File: src/rtl/univ_shift_register.sv
// -----------------------------------------------------------------------------
// univ_shift_register
// Parametrised universal shift register: hold, shift right, shift left and
// parallel load on a WIDTH-bit word, with serial in/out at both ends.
// Counts the shifts since the last load (saturating at WIDTH) and flags when
// the loaded word has been completely shifted out.
//
// Build option:
//   UNIV_SR_ROTATE_EN - when defined, both shift modes become rotates and the
//                       serial inputs ser_in_r / ser_in_l are ignored.
//                       drained then means one full rotation is complete.
// -----------------------------------------------------------------------------
module univ_shift_register #(
    parameter int               WIDTH     = 4,
    parameter logic [WIDTH-1:0] RESET_VAL = {WIDTH{1'b0}},
    localparam int              CW        = $clog2(WIDTH + 1)
) (
    input  logic             clk,
    input  logic             rst,
    input  logic [1:0]       mode,
    input  logic [WIDTH-1:0] d_in,
    input  logic             ser_in_r,
    input  logic             ser_in_l,
    output logic [WIDTH-1:0] d_out,
    output logic             ser_out_r,
    output logic             ser_out_l,
    output logic [CW-1:0]    shift_cnt,
    output logic             drained
);

    // Mode encodings
    localparam logic [1:0] MODE_HOLD  = 2'b00;
    localparam logic [1:0] MODE_SHR   = 2'b01;
    localparam logic [1:0] MODE_SHL   = 2'b10;
    localparam logic [1:0] MODE_LOAD  = 2'b11;

    // Saturation value of the shift counter
    localparam logic [CW-1:0] CNT_FULL = CW'(WIDTH);

    // State registers
    logic [WIDTH-1:0] r_data;
    logic [CW-1:0]    r_cnt;
    logic             r_drained;

    // Next-state wires
    logic [WIDTH-1:0] w_data_nxt;
    logic [CW-1:0]    w_cnt_nxt;
    logic             w_drained_nxt;

    // Bits entering the word at each end on a shift
    logic             w_fill_msb;
    logic             w_fill_lsb;

    // Saturating counter value and drain detection for a shift this cycle
    logic [CW-1:0]    w_cnt_inc;
    logic             w_cnt_hits_full;

`ifdef UNIV_SR_ROTATE_EN
    // Rotate: the bit leaving one end re-enters at the other end
    assign w_fill_msb = r_data[0];
    assign w_fill_lsb = r_data[WIDTH-1];

    // Serial inputs have no function in rotate builds
    logic w_unused_ser;
    assign w_unused_ser = ser_in_r ^ ser_in_l;
`else
    // Shift: external serial bits fill the vacated position
    assign w_fill_msb = ser_in_r;
    assign w_fill_lsb = ser_in_l;
`endif

    // Saturating increment of the shift count
    always_comb begin
        w_cnt_inc       = r_cnt;
        w_cnt_hits_full = 1'b0;
        if (r_cnt >= CNT_FULL) begin
            w_cnt_inc       = CNT_FULL;
            w_cnt_hits_full = 1'b1;
        end else begin
            w_cnt_inc       = r_cnt + {{(CW-1){1'b0}}, 1'b1};
            w_cnt_hits_full = ((r_cnt + {{(CW-1){1'b0}}, 1'b1}) == CNT_FULL);
        end
    end

    // Next-state decode of the register word, shift count and drain flag
    always_comb begin
        w_data_nxt    = r_data;
        w_cnt_nxt     = r_cnt;
        w_drained_nxt = r_drained;
        case (mode)
            MODE_HOLD: begin
                w_data_nxt    = r_data;
                w_cnt_nxt     = r_cnt;
                w_drained_nxt = r_drained;
            end
            MODE_SHR: begin
                w_data_nxt    = {w_fill_msb, r_data[WIDTH-1:1]};
                w_cnt_nxt     = w_cnt_inc;
                // Once drained, the flag stays up until the next load
                w_drained_nxt = r_drained | w_cnt_hits_full;
            end
            MODE_SHL: begin
                w_data_nxt    = {r_data[WIDTH-2:0], w_fill_lsb};
                w_cnt_nxt     = w_cnt_inc;
                w_drained_nxt = r_drained | w_cnt_hits_full;
            end
            MODE_LOAD: begin
                // A load always wins, even on a drained register
                w_data_nxt    = d_in;
                w_cnt_nxt     = {CW{1'b0}};
                w_drained_nxt = 1'b0;
            end
            default: begin
                w_data_nxt    = r_data;
                w_cnt_nxt     = r_cnt;
                w_drained_nxt = r_drained;
            end
        endcase
    end

    // State update; synchronous reset has priority over every mode
    always_ff @(posedge clk) begin
        if (rst) begin
            r_data    <= RESET_VAL;
            r_cnt     <= {CW{1'b0}};
            r_drained <= 1'b1;
        end else begin
            r_data    <= w_data_nxt;
            r_cnt     <= w_cnt_nxt;
            r_drained <= w_drained_nxt;
        end
    end

    // Outputs come straight from flops, so the serial taps are glitch-free
    assign d_out     = r_data;
    assign ser_out_r = r_data[0];
    assign ser_out_l = r_data[WIDTH-1];
    assign shift_cnt = r_cnt;
    assign drained   = r_drained;

endmodule

File: config.mk
export PLATFORM = ihp-sg13g2
export DESIGN_NAME = univ_shift_register
export DESIGN_NICKNAME = d
export VERILOG_FILES = /design/src/rtl/univ_shift_register.sv
export SDC_FILE = /design/constraint.sdc
export NUM_CORES = 1
export LEC_CHECK = 0
export BUFFER_PORTS_ARGS = -buffer_cell sg13g2_buf_2
export CORE_AREA = 20 20 83 86
export DETAILED_ROUTE_END_ITERATION = 8
export DIE_AREA = 0 0 103 106
export PLACE_DENSITY = 0.45
export SYNTH_ARGS = -nofsm -noshare
export SYNTH_HDL_FRONTEND = slang
export SYNTH_SLANG_ARGS = --single-unit
export TNS_END_PERCENT = 1
File: constraint.sdc
create_clock -name clk -period 1.2 [get_ports clk]
set_clock_uncertainty 0.15 [all_clocks]
set_input_delay 0.18 -clock clk [delete_from_list [all_inputs] [get_ports clk]]
set_output_delay 0.18 -clock clk [all_outputs]
set_load 0.05 [all_outputs]
File: ihp-sg13g2_excerpts/config.mk
# Excerpt of ihp-sg13g2/config.mk
# The design's config.mk overrides what is set with ?=.
export DONT_USE_CELLS += \
sg13g2_lgcp_1 \
sg13g2_sighold \
sg13g2_slgcp_1 \
sg13g2_dfrbp_2
export CORE_MARGIN ?= 17.5
export PLACE_DENSITY ?= 0.65
export MIN_ROUTING_LAYER    ?= Metal2
export MAX_ROUTING_LAYER    ?= Metal5
File: ihp-sg13g2_excerpts/tech.lef
# Excerpt of ihp-sg13g2/lef/sg13g2_tech.lef
LAYER Metal1
  TYPE ROUTING ;
  DIRECTION HORIZONTAL ;
  PITCH 0.42 ;
  WIDTH 0.16 ;
END Metal1
LAYER Metal2
  TYPE ROUTING ;
  DIRECTION VERTICAL ;
  PITCH 0.48 ;
  WIDTH 0.20 ;
END Metal2
LAYER Metal3
  TYPE ROUTING ;
  DIRECTION HORIZONTAL ;
  PITCH 0.42 ;
  WIDTH 0.20 ;
END Metal3
LAYER Metal4
  TYPE ROUTING ;
  DIRECTION VERTICAL ;
  PITCH 0.48 ;
  WIDTH 0.20 ;
END Metal4
LAYER Metal5
  TYPE ROUTING ;
  DIRECTION HORIZONTAL ;
  PITCH 0.42 ;
  WIDTH 0.20 ;
END Metal5
# Excerpt of ihp-sg13g2/lef/sg13g2_stdcell.lef
SITE CoreSite
  CLASS CORE ;
  SIZE 0.48 BY 3.78 ;
END CoreSite
File: ihp-sg13g2_excerpts/setRC.tcl
# Excerpt of ihp-sg13g2/setRC.tcl
# Resistance in kohm and capacitance in pF, per um of wire. Final timing uses extracted values instead.
set_layer_rc -layer Metal2 -resistance 2.53519E-03 -capacitance 1.69121E-04
set_layer_rc -layer Metal3 -resistance 1.54329E-03 -capacitance 1.82832E-04
set_layer_rc -layer Metal4 -resistance 6.31424E-04 -capacitance 1.66454E-04
set_layer_rc -layer Metal5 -resistance 6.84051E-04 -capacitance 8.57431E-05
set_wire_rc -signal -resistance 2.07259E-03 -capacitance 1.73072E-04
set_wire_rc -clock -resistance 2.48603E-03 -capacitance 1.44812E-04
File: ihp-sg13g2_excerpts/cells.lib
/* Excerpt of the cell library that the flow read, with its values unchanged. It holds, for a
   selection of cell families, the type with the most total area after synthesis of run 1. Some
   cells of the worst setup path after layout of run 1 are included. Some of that path's arcs have
   their delay table, with only the index points near the path's slews and loads. The other tables
   are samples, cut to their first index points. Other cells, attributes and tables are omitted. */
/* ihp-sg13g2/lib/sg13g2_stdcell_typ_1p20V_25C.lib */
library (sg13g2_stdcell_typ_1p20V_25C) {
  delay_model : table_lookup;
  capacitive_load_unit (1,pf);
  leakage_power_unit : "1pW";
  time_unit : "1ns";
  voltage_unit : "1V";
  nom_temperature : 25;
  nom_voltage : 1.2;
  operating_conditions (sg13g2_stdcell_typ_1p20V_25C) {
    process : 1;
    temperature : 25;
    voltage : 1.2;
  }
  lu_table_template (TIMING_DELAY_7x7ds1) {
    variable_1 : input_net_transition;
    variable_2 : total_output_net_capacitance;
  }
  power_lut_template (passive_POWER_7x1ds1) {
    variable_1 : input_transition_time;
  }
  cell (sg13g2_buf_16) {
    area : 45.36;
    cell_leakage_power : 1385.39;
    pin (X) {
      direction : "output";
      function : "A";
    }
    pin (A) {
      direction : "input";
      capacitance : 0.0170499;
    }
  }
  cell (sg13g2_buf_2) {
    area : 9.072;
    pin (X) {
      direction : "output";
      function : "A";
      timing () {
        related_pin : "A";
        timing_sense : positive_unate;
        timing_type : combinational;
        cell_rise (TIMING_DELAY_7x7ds1) {
          index_1 ("0.0966, 0.174");
          index_2 ("0.0468, 0.078, 0.1296");
          values ( \
            "0.164723, 0.20844, 0.280341", \
            "0.190429, 0.234213, 0.306203" \
          );
        }
      }
    }
    pin (A) {
      direction : "input";
      capacitance : 0.00261926;
    }
  }
  cell (sg13g2_dfrbpq_1) {
    area : 48.9888;
    cell_leakage_power : 510.516;
    pin (Q) {
      direction : "output";
      function : "IQ";
      timing () {
        related_pin : "CLK";
        timing_sense : non_unate;
        timing_type : rising_edge;
        cell_rise (TIMING_DELAY_7x7ds1) {
          index_1 ("0.0186, 0.0966");
          index_2 ("0.0234, 0.039");
          values ( \
            "0.221556, 0.264872", \
            "0.259702, 0.303134" \
          );
        }
      }
    }
    pin (CLK) {
      direction : "input";
      capacitance : 0.00276968;
      internal_power () {
        rise_power (passive_POWER_7x1ds1) {
          index_1 ("0.0186, 0.0966");
          values ( \
            "0.0110468, 0.0106605" \
          );
        }
      }
    }
    pin (D) {
      direction : "input";
      capacitance : 0.00141962;
    }
    pin (RESET_B) {
      direction : "input";
      capacitance : 0.00508666;
    }
    ff (IQ,IQN) {
      clear : "RESET_B'";
      clocked_on : "CLK";
      next_state : "D";
    }
  }
  cell (sg13g2_mux4_1) {
    area : 38.1024;
    cell_leakage_power : 464.975;
    pin (X) {
      direction : "output";
      function : "(A0*(!S0*!S1))+(A1*(S0*!S1))+(A2*(!S0*S1))+(A3*(S0*S1))";
    }
    pin (A0) {
      direction : "input";
      capacitance : 0.0027824;
    }
    pin (A1) {
      direction : "input";
      capacitance : 0.00275974;
    }
    pin (A2) {
      direction : "input";
      capacitance : 0.00278105;
    }
    pin (A3) {
      direction : "input";
      capacitance : 0.00284281;
    }
    pin (S0) {
      direction : "input";
      capacitance : 0.00824878;
    }
    pin (S1) {
      direction : "input";
      capacitance : 0.00501805;
    }
  }
}
# After elaboration in Yosys (flattened, before gate mapping)
# Cells that the tools add are included.
[classes]
n_eq_ne = 4
addsub = 1
reduce_logical = 2
n_mux = 5
n_lt_le_gt_ge = 1
n_bitwise = 1
[ops]
columns = ["cell", "n"]
rows = [
  ["4-bit case mux with 3 select lines", 1],
  ["3-bit case mux with 2 select lines", 1],
  ["2-bit == test, second input constant", 2],
  ["3-bit by 1-bit adder with 3-bit output, second input constant", 1],
  ["3-bit == test, second input constant", 1],
  ["3-bit greater-or-equal comparator, second input constant", 1],
  ["3-bit two-way mux", 1],
  ["2-bit by 1-bit == test with 1-bit output, second input constant", 1],
  ["2-bit zero test", 1],
  ["1-bit case mux with 2 select lines", 1],
  ["2-bit OR reduction", 1],
  ["1-bit two-way mux", 1],
  ["1-bit OR", 1],
]
[totals]
reg_bits = 8
elab_cells = 17
out_inout_bits = 10
inputBits = 10

# Longest topological paths before layout
# Gate-level depths: netlist of run 1.
[logic_depth]
ltp_word = 5
ltp_mapped = 4
mapped_depth_nobuf = 3

# Worst setup path before layout of run 1
# No wires, ideal clock.
[synth_timing]
path_type = "register -> register"
from = "register r_cnt[1] (netlist: shift_cnt[1])"
to = "register r_cnt[1] (netlist: shift_cnt[1])"
required_time_ns = 0.911
path_slack_ns = 0.219
stages_incl_launch_ff = 4
period_less_slack_ns = 0.981
path_buffers = 0
setup_time_ns = 0.139
t_arrival_ns = 0.692
path_cell_list = "dfrbpq_1 -> nor2b_1 -> a22oi_1 -> a221oi_1"
[synth_between]
elab_chain_cells = 3
elab_cells_between_ends = 4
cone_classes = "add/sub: 1; order compare: 1; mux: 2"
[synth_rtl]
columns = ["item", "line", "rtl"]
rows = [
  ["start, declared", "42", "logic [CW-1:0] r_cnt;"],
  ["start signal, assigned", "125", "r_cnt <= {CW{1'b0}};"],
  ["start signal, assigned", "129", "r_cnt <= w_cnt_nxt;"],
  ["3-bit by 1-bit adder with 3-bit output or 3-bit greater-or-equal comparator (tied branches)", "80, 76", ""],
  ["3-bit two-way mux (*)", "76", "if (r_cnt >= CNT_FULL) begin"],
  ["3-bit case mux with 2 select lines (*)", "90", "case (mode)"],
]
# Mark *: on every way between the ends. The rest lies on a longest branch, timed or not.
# A chain may end at the register's enable or synchronous reset.

# Worst setup path after layout of run 1
[layout_timing]
from = "register r_cnt[0] (netlist: shift_cnt[0])"
to = "output port shift_cnt[0]"
[layout_rtl]
columns = ["item", "line", "rtl"]
rows = [
  ["end, declared", "27", "output logic [CW-1:0] shift_cnt,"],
]
# No word-level cell between the ends.

# The excerpt's cells in the synthesized netlist of run 1
[synth_cells_by_type]
columns = ["cell_type", "n", "area_um2"]
rows = [
  ["dfrbpq_1", 8, 391.9],
  ["mux4_1", 4, 152.4],
  ["buf_16", 2, 90.7],
  ["types not in the excerpt (14)", 25, 239.4],
  ["all cells", 39, 874.5],
]

# Slew, load and delay along the final worst setup path of run 1
# Extracted parasitics: loads include the wires, and delays are computed at the effective capacitance, not at the whole load.
[layout_launch]
path_type = "register -> output"
launch_clock_arrival_ns = 0.1560
[layout_path_arcs]
columns = ["cell_type", "arc", "edges", "wire_delay_in_ns", "in_slew_ns", "fanout", "load_pF", "arc_delay_ns", "t_out_ns"]
rows = [
  ["dfrbpq_1", "CLK -> Q", "rise -> rise", 0.0000, 0.0508, 7, 0.0313, 0.2589, 0.4149],
  ["buf_2", "A -> X", "rise -> rise", 0.0002, 0.1323, 1, 0.0533, 0.1851, 0.6002],
]
[layout_capture]
t_arrival_ns = 0.6010
required_time_ns = 0.8700
path_slack_ns = 0.2690

==> impl_metrics.ini, run 1 <==
[pwr]
combPwrFrac = 0.180
power.ir.vdd_worst_mv = 1.87
sequentialPowerShare = 0.641
power_leakage_uw = 0.173
power_density_nw_per_um2 = 594
clk_network_pwr_share = 0.179
power.share.switching = 0.218
switching_power_uw = 132
int_pwr_uw = 474
total_power_uw = 606

[routing]
drt_drc_violations_left = 0
detail_route.wl_per_cell_um = 25.5
totalWireLength_mm = 1.63
drt_pre_antenna_iters = 3
route.metal3.wl_um = 861
metal2_length_um = 768
ant_nets = 0
vias = 333
metal4RoutedLength_um = 0
drt_first_iter_violations = 63
via_per_inst = 5.20

[global_routing]
overflow = 0
grt_pass1_vias = 404
track_usage = 0.0236
grt_start_max_net_pins = 9
grt_pass1_wl_mm = 2.70
antenna_found_initial = 0

[critical_path]
critPathArrivalTime_ns = 0.60
timing.critical_path.to = shift_cnt[0]
worstSetupPathType = reg -> out
cp.depth = 1
timing.critical_path.from = shift_cnt[0]$_SDFFE_PP0N_
r2r-end = shift_cnt[1]$_SDFFE_PP0N_
critical_path.max_stage_delay_ns = 0.26
worstReg2RegStart = shift_cnt[1]$_SDFFE_PP0N_
critical_path.max_fanout = 7
crit_required_ns = 0.87
critPathSlowestCell = dfrbpq_1
critPathCaptureType = output pin
critical_path_buf_inv_count = 1
timing.critical_path.max_delay_family = flip-flops
r2r_slack_ns = 0.35
worstRegToRegCells = 3
worst_path_cell_chain = buf_2
critical_path.startpoint_type = flip-flop

[clock_tree]
hold_buffers = 0
cts_setup_buffers = 0
clock-sinks = 8
insertion_delay_ns = 0.16
cts.repair.resized = 0
cts_root_buffer = buf_2
clk_pin_slew_ns = 0.05
cts_inserted_buffers = 3
cts.path.max_buffers = 2
htree_levels = 1
cts_tree = done

[timing]
worst_pin_slew_ns = 0.132
finalSetupTns_ns = 0
worst_slew_margin_rel = 0.947
final-setup-viol-count = 0
pins_over_their_fanout_limit = 0
rsz_0062_raised_after_global_routing = no
post-route-min-period_ns = 0.931
timing.final.max_slew_violations = 0
timing.final.crit_share = 0.776
setup_slack_ns = 0.269
finalHoldViolations = 0
timing.fmax_mhz = 1070

[die]
rows = 16
dieArea_sq_um = 10900
well_tap_count = 0
die_height_um = 106
floorplan.core_area_sq_um = 3770
initial_utilization = 0.232
io_pins = 20
fp.dieW_um = 103

[yosys]
dominantRegCellSynth = dfrbpq_1
syn-cell-area_sq_um = 875
synth-compound-area-share = 0.0933
syn-mean-instance-area_sq_um = 22.4
muxShareOfSynthArea = 0.174
main_combinational_cell_family_by_area_after_synthesis = multiplexers
yosys.cell_types.count = 17
post_synth_and_or_nand_nor_area_fraction = 0.127
yosys.area_share.xor_xnor = 0.0166
yosysSeqAreaShare = 0.448
ys.warnings.count = 1
ys_ff_latch = 8
synthCells = 39

[finish]
mostFrequentLayoutCells = buf_2 (22), dfrbpq_1 (8), tiehi (8), nor2b_1 (5), mux4_1 (4)
areaGrowthSynthToFinish_pct = 16.6
final_common_cell = buf_2
final_core_util = 0.270
finalNetCount = 76
antennaDiodeCount = 0
drive_above_1_share = 0.359

[hold_path]
min_path_type = in -> reg

[place]
place_hpwl_mm = 1.34
buffer_ports.inserted = 19
dp_slack_ns = 0.215
place_congestion = 0.527

[status]
run_status = finished clean

[flow_run]
max_cap_violations = 0
-- metrics by stage --
step	cells	area (sq um)	hold WS, ns
2_1_floorplan	46	925	0.0828
3_3_place_gp	61	992	0.200
3_5_place_dp	61	992	0.191
4_1_cts	64	1020	0.0574
5_1_grt	64	1020	0.0514
6_report	64	1020	0.0562
-- power by group through the flow --
stage	Clock [uW]	Combinational, uW	Sequential (uW)
floorplan	0	65.3	417
global placement	0	111	393
detailed placement	0	110	394
CTS	113	110	388
global route	133	118	389
finish	109	109	388
-- state kept, by name, summed over array words and instances, names as in the netlist --
register   count
shift_cnt      3
drained        1
d_out          4
-- area by class of cell --
| type | instances | area (sq um) |
|---|---|---|
| Timing Repair Buffer | 19 | 172 |
| Fill cell | 270 | 2750 |
| Clock buffer | 3 | 27.2 |
| Sequential cell | 8 | 392 |
| Tie cell | 8 | 58.1 |
| Multi-Input combinational cell | 24 | 359 |
| Inverter | 2 | 10.9 |
-- cells in the mapped netlist, types with 2 or more instances --
cell type | instances | area (sq um)
a22oi_1 | 2 | 21.7
nor2_1 | 2 | 14.5
dfrbpq_1 | 8 | 392
nand3b_1 | 2 | 25.4
nand2_1 | 2 | 14.5
nor2b_1 | 5 | 45.4
a221oi_1 | 2 | 29.0
buf_1 | 2 | 14.5
mux4_1 | 4 | 152
inv_1 | 2 | 10.9
buf_16 | 2 | 90.7
-- routing by layer --
layer,up-vias,track usage,share of wire
Metal5,-,0,0
Metal4,0,0,0
Metal3,0,0.0415,0.53
Metal2,141,0.0547,0.47
Metal1,192,-,-
-- worst min-delay path by stage --
stage | startpoint | endpoint | depth (start not counted)
finish | rst | d_out[3]$_SDFFE_PP0N_ | 2
global placement | shift_cnt[2]$_SDFFE_PP0N_ | shift_cnt[2]$_SDFFE_PP0N_ | 2
detailed placement | shift_cnt[2]$_SDFFE_PP0N_ | shift_cnt[2]$_SDFFE_PP0N_ | 2
global route | rst | d_out[3]$_SDFFE_PP0N_ | 2
CTS | rst | d_out[3]$_SDFFE_PP0N_ | 2
floorplan | rst | d_out[0]$_SDFFE_PP0N_ | 1
-- logic make-up (layout without fill, tap and decap cells) --
logic type | after synthesis | count (layout)
xor+xnor | 1 | 1
other cells | 1 | 8
simple gates | 12 | 12
flops | 8 | 8
compound gates | 7 | 7
mux | 4 | 4
buf+inv | 6 | 24
Note: power is estimated with default switching activity, not from simulation.
==> run 2, diff against run 1 <==
==> constraint.sdc (replaced) <==
create_clock -name clk -period 0.9 [get_ports clk]
set_clock_uncertainty 0.15 [all_clocks]
set_input_delay 0.135 -clock clk [delete_from_list [all_inputs] [get_ports clk]]
set_output_delay 0.135 -clock clk [all_outputs]
set_load 0.05 [all_outputs]
==> run 2 against run 1 <==
Against the previous run:
- cell area increased by 6.8%
- wire length is 6.8% higher
- non-clock buffer count increased by 5
- critical path depth is the same
- first-iteration DRC count decreased by 51%
- global-route usage rose by 0.067 points
- sequential share of layout area shrank 2.1 points
- die area unchanged
- combinational power rose by 44%
- cell count is 9.4% higher
- critical endpoint is now shift_cnt[2]
- largest cell class unchanged
==> impl_metrics.ini, run 2 (synthesis results as in run 1) <==
[status]
run_status = finished clean

[die]
well_tap_count = 0
rows = 16
dieArea_sq_um = 10900
die_height_um = 106
io_pins = 20
floorplan.core_area_sq_um = 3770
fp.dieW_um = 103
initial_utilization = 0.232

[critical_path]
critical_path.max_fanout = 5
r2r_slack_ns = 0.07
critical_path.max_stage_delay_ns = 0.23
critPathArrivalTime_ns = 0.55
critical_path.startpoint_type = flip-flop
worstReg2RegStart = shift_cnt[1]$_SDFFE_PP0N_
crit_required_ns = 0.61
critPathCaptureType = output pin
worstRegToRegCells = 3
timing.critical_path.max_delay_family = flip-flops
worst_path_cell_chain = buf_2
worstSetupPathType = reg -> out
critical_path_buf_inv_count = 1
timing.critical_path.from = shift_cnt[2]$_SDFFE_PP0N_
critPathSlowestCell = dfrbpq_1
cp.depth = 1
r2r-end = shift_cnt[1]$_SDFFE_PP0N_
timing.critical_path.to = shift_cnt[2]

[global_routing]
grt_start_max_net_pins = 9
overflow = 0
antenna_found_initial = 0
track_usage = 0.0243
grt_pass1_wl_mm = 2.66
grt_pass1_vias = 385

[finish]
final_common_cell = buf_2
largest_reg_flops = 4
mostFrequentLayoutCells = buf_2 (21), tiehi (8), dfrbpq_1 (6), nor2b_1 (5), buf_1 (5)
antennaDiodeCount = 0
num-fill-cells = 257
drive_above_1_share = 0.371
areaGrowthSynthToFinish_pct = 24.5
finalNetCount = 81
final_core_util = 0.288
postLayoutCellArea_sq_um = 1090

[routing]
drt_drc_violations_left = 0
via_per_inst = 4.96
vias = 347
drt_first_iter_violations = 31
ant_nets = 0
drt_pre_antenna_iters = 2
totalWireLength_mm = 1.74
detail_route.wl_per_cell_um = 24.9

[clock_tree]
clock-sinks = 8
clk_pin_slew_ns = 0.06
cts_tree = done
cts_inserted_buffers = 3
insertion_delay_ns = 0.15
htree_levels = 1
cts_root_buffer = buf_2
cts.path.max_buffers = 2

[timing]
rsz_0062_raised_after_global_routing = no
timing.fmax_mhz = 1190
post-route-min-period_ns = 0.838
final-setup-viol-count = 0
timing.final.max_slew_violations = 0
timing.final.crit_share = 0.931
worst_pin_slew_ns = 0.118
worst_slew_margin_rel = 0.953
pins_over_their_fanout_limit = 0
setup_slack_ns = 0.0625
finalHoldViolations = 0

[pwr]
power_leakage_uw = 0.173
power_density_nw_per_um2 = 771
power.ir.vdd_worst_mv = 5.95

[place]
buffer_ports.inserted = 19
dp_slack_ns = -0.0126
post_dp_cell_area_sq_um = 1050
place_congestion = 0.526

[flow_run]
max_cap_violations = 0

[hold_path]
min_path_type = in -> reg
[run 2: metrics by stage]
stage / power, uW / cells / hold slack (ns) / TNS [ns]
2_1_floorplan: 644 / 46 / 0.0378 / -0.0288
3_3_place_gp: 682 / 66 / 0.180 / 0
3_5_place_dp: 683 / 66 / 0.178 / -0.0126
4_1_cts: 842 / 70 / 0.00323 / 0
5_1_grt: 871 / 70 / 0.00903 / 0
6_report: 839 / 70 / 0.00156 / 0
[run 2: routing by layer]
metal	wire [um]	global-route usage
Metal5	0	0
Metal3	860	0.0405
Metal4	5	0
Metal2	875	0.0593
[run 2: repair_timing]
action / CTS / global route
setup buffers: 0 / 0
hold buffers: 0 / 0
hold endpoints to repair: 0 / 0
endpoints found under the setup margin: 0 / 1
gates resized for setup: 0 / 2
[run 2: worst min-delay path by stage]
| stage | startpoint | to | slack [ns] | cells past startpoint |
|---|---|---|---|---|
| after floorplan | rst | d_out[0]$_SDFFE_PP0N_ | 0.04 | 1 |
| after global placement | rst | d_out[3]$_SDFFE_PP0N_ | 0.18 | 2 |
| after detailed placement | rst | d_out[2]$_SDFFE_PP0N_ | 0.18 | 2 |
| after CTS | rst | d_out[2]$_SDFFE_PP0N_ | 0.003 | 2 |
| after global routing | rst | d_out[3]$_SDFFE_PP0N_ | 0.009 | 2 |
| final | rst | d_out[0]$_SDFFE_PP0N_ | 0.002 | 2 |
[run 2: layout make-up]
cell class                 count  area, sq um  area share
clock buffer                   4         34.5      0.0317
timing repair buffer          24          230       0.212
inverter                       2         10.9      0.0100
tie                            8         58.1      0.0533
multi-input combinational     24          359       0.330
sequential                     8          396       0.363
[run 2: where the power goes]
group          internal [uW]  switching [uW]
Sequential               504            16.2
Combinational           72.4            84.7
Clock                   78.4            83.2
==> run 3, diff against run 2 <==
--- a/config.mk
+++ b/config.mk
@@ -9,6 +9,7 @@
 export CORE_AREA = 20 20 83 86
 export DETAILED_ROUTE_END_ITERATION = 8
 export DIE_AREA = 0 0 103 106
+export GPL_TIMING_DRIVEN = 0
 export PLACE_DENSITY = 0.45
 export SYNTH_ARGS = -nofsm -noshare
 export SYNTH_HDL_FRONTEND = slang
==> run 3 against run 2 <==
Against the previous run:
- worst hold slack better by 0.012 ns
- first-iteration DRC count down 32%
- worst setup slack got worse by 0.038 ns
- cell count shrank 1.4%
==> impl_metrics.ini, run 3 (synthesis results as in run 1) <==
[status]
run_status = finished clean

[timing]
rsz_0062_raised_after_global_routing = yes
worst_pin_slew_ns = 0.116
timing.final.max_slew_violations = 0
post-route-min-period_ns = 0.876
worst_slew_margin_rel = 0.954
final-setup-viol-count = 0
finalHoldViolations = 0
timing.fmax_mhz = 1140
pins_over_their_fanout_limit = 0
timing.final.crit_share = 0.973

[global_routing]
track_usage = 0.0233
grt_pass1_wl_mm = 2.62
overflow = 0
grt_pass1_vias = 404
grt_start_max_net_pins = 9
antenna_found_initial = 0

[finish]
final_common_cell = buf_2
postLayoutCellArea_sq_um = 1170
antennaDiodeCount = 0
finalNonFillerCells = 69
num-fill-cells = 258
finalNetCount = 80
largest_reg_flops = 4
mostFrequentLayoutCells = buf_2 (17), tiehi (8), nor2b_1 (5), dfrbpq_1 (5), mux4_1 (4)
areaGrowthSynthToFinish_pct = 33.6
drive_above_1_share = 0.377

[routing]
detail_route.wl_per_cell_um = 24.2
metal4RoutedLength_um = 0
route.metal3.wl_um = 889
drt_pre_antenna_iters = 2
via_per_inst = 5.07
metal2_length_um = 783
vias = 350
drt_drc_violations_left = 0
totalWireLength_mm = 1.67
ant_nets = 0
drt_first_iter_violations = 21

[clock_tree]
htree_levels = 1
cts.path.max_buffers = 2
cts_root_buffer = buf_2
insertion_delay_ns = 0.15
cts_inserted_buffers = 3
clk_pin_slew_ns = 0.05
cts_setup_buffers = 0
clock-sinks = 8
cts_tree = done

[place]
buffer_ports.inserted = 17
place_congestion = 0.509
dpl.cell_count = 63
place_hpwl_mm = 1.31
post_dp_cell_area_sq_um = 1080

[hold_path]
min_path_type = in -> reg

[die]
io_pins = 20
well_tap_count = 0
floorplan.core_area_sq_um = 3770
rows = 16
dieArea_sq_um = 10900
initial_utilization = 0.232
die_height_um = 106
fp.dieW_um = 103

[critical_path]
critPathCaptureType = output pin
crit_required_ns = 0.61
critical_path.startpoint_type = flip-flop
worstSetupPathType = reg -> out
critical_path.max_fanout = 4
critPathArrivalTime_ns = 0.59

[pwr]
power.ir.vdd_worst_mv = 5.35
power_leakage_uw = 0.169
power_density_nw_per_um2 = 724

[flow_run]
max_cap_violations = 0
==> run 3: cell types whose count changed in the layout (fill, tap and decap cells not counted), sizes merged <==
cell,delta
buf,-3
dlygate4sd3,+2
==> run 3: per-layer routing <==
| layer | vias to the layer above | track usage | part of all wire |
|---|---|---|---|
| Metal5 | - | 0 | 0 |
| Metal4 | 0 | 0 | 0 |
| Metal3 | 0 | 0.0448 | 0.53 |
| Metal2 | 150 | 0.0487 | 0.47 |
| Metal1 | 200 | - | - |
==> run 3: timing repair <==
action                                  CTS  global route
endpoints found under the hold margin     1             0
endpoints found under the setup margin    0             3
hold buffers                              2             0
gates resized for setup                   0             5
==> run 3: final cells by class <==
| type | count | area, sq um | share of cell area |
|---|---|---|---|
| clock buffers | 4 | 34.5 | 0.0295 |
| plain buffers | 4 | 105 | 0.0901 |
| tie cells | 8 | 58.1 | 0.0497 |
| inverters | 2 | 10.9 | 0.00932 |
| repair buffers | 19 | 203 | 0.174 |
| flip-flops and latches | 8 | 397 | 0.340 |
| multi-input cells | 24 | 359 | 0.307 |
==> run 3: final timing paths <==
path / startpoint / endpoint / slack, ns / depth (start not counted)
worst max-delay path: d_out[3]$_SDFFE_PP0N_ / d_out[3] / 0.02 / 2
worst min-delay path: rst / d_out[2]$_SDFFE_PP0N_ / 0.01 / 2
worst min register to register: shift_cnt[1]$_SDFFE_PP0N_ / shift_cnt[1]$_SDFFE_PP0N_ / 0.20 / 2
worst max register to register: shift_cnt[1]$_SDFFE_PP0N_ / shift_cnt[1]$_SDFFE_PP0N_ / 0.09 / 3
==> run 3: critical path: stages (launching register included) <==
cell      delay [ns]
dfrbpq_1        0.22
buf_1           0.09
buf_4           0.12
==> run 3: per-stage QoR <==
stage	utilization	worst slack (ns)	hold WS (ns)	total power [uW]	TNS, ns
after floorplan	-	-0.0288	0.0378	644	-0.0288
after global placement	0.287	0.0684	0.146	688	0
after detailed placement	0.287	0.0687	0.149	689	0
after CTS	0.304	0.00715	0.0115	849	0
after global routing	0.310	-0.0307	0.00471	888	-0.0307
final	0.310	0.0243	0.0132	846	0
==> run 3: power by group <==
| part | switching, uW | internal (uW) |
|---|---|---|
| Sequential | 15.8 | 505 |
| Combinational | 83.0 | 87.9 |
| Clock | 76.0 | 78.3 |
| Total | 175 | 671 |
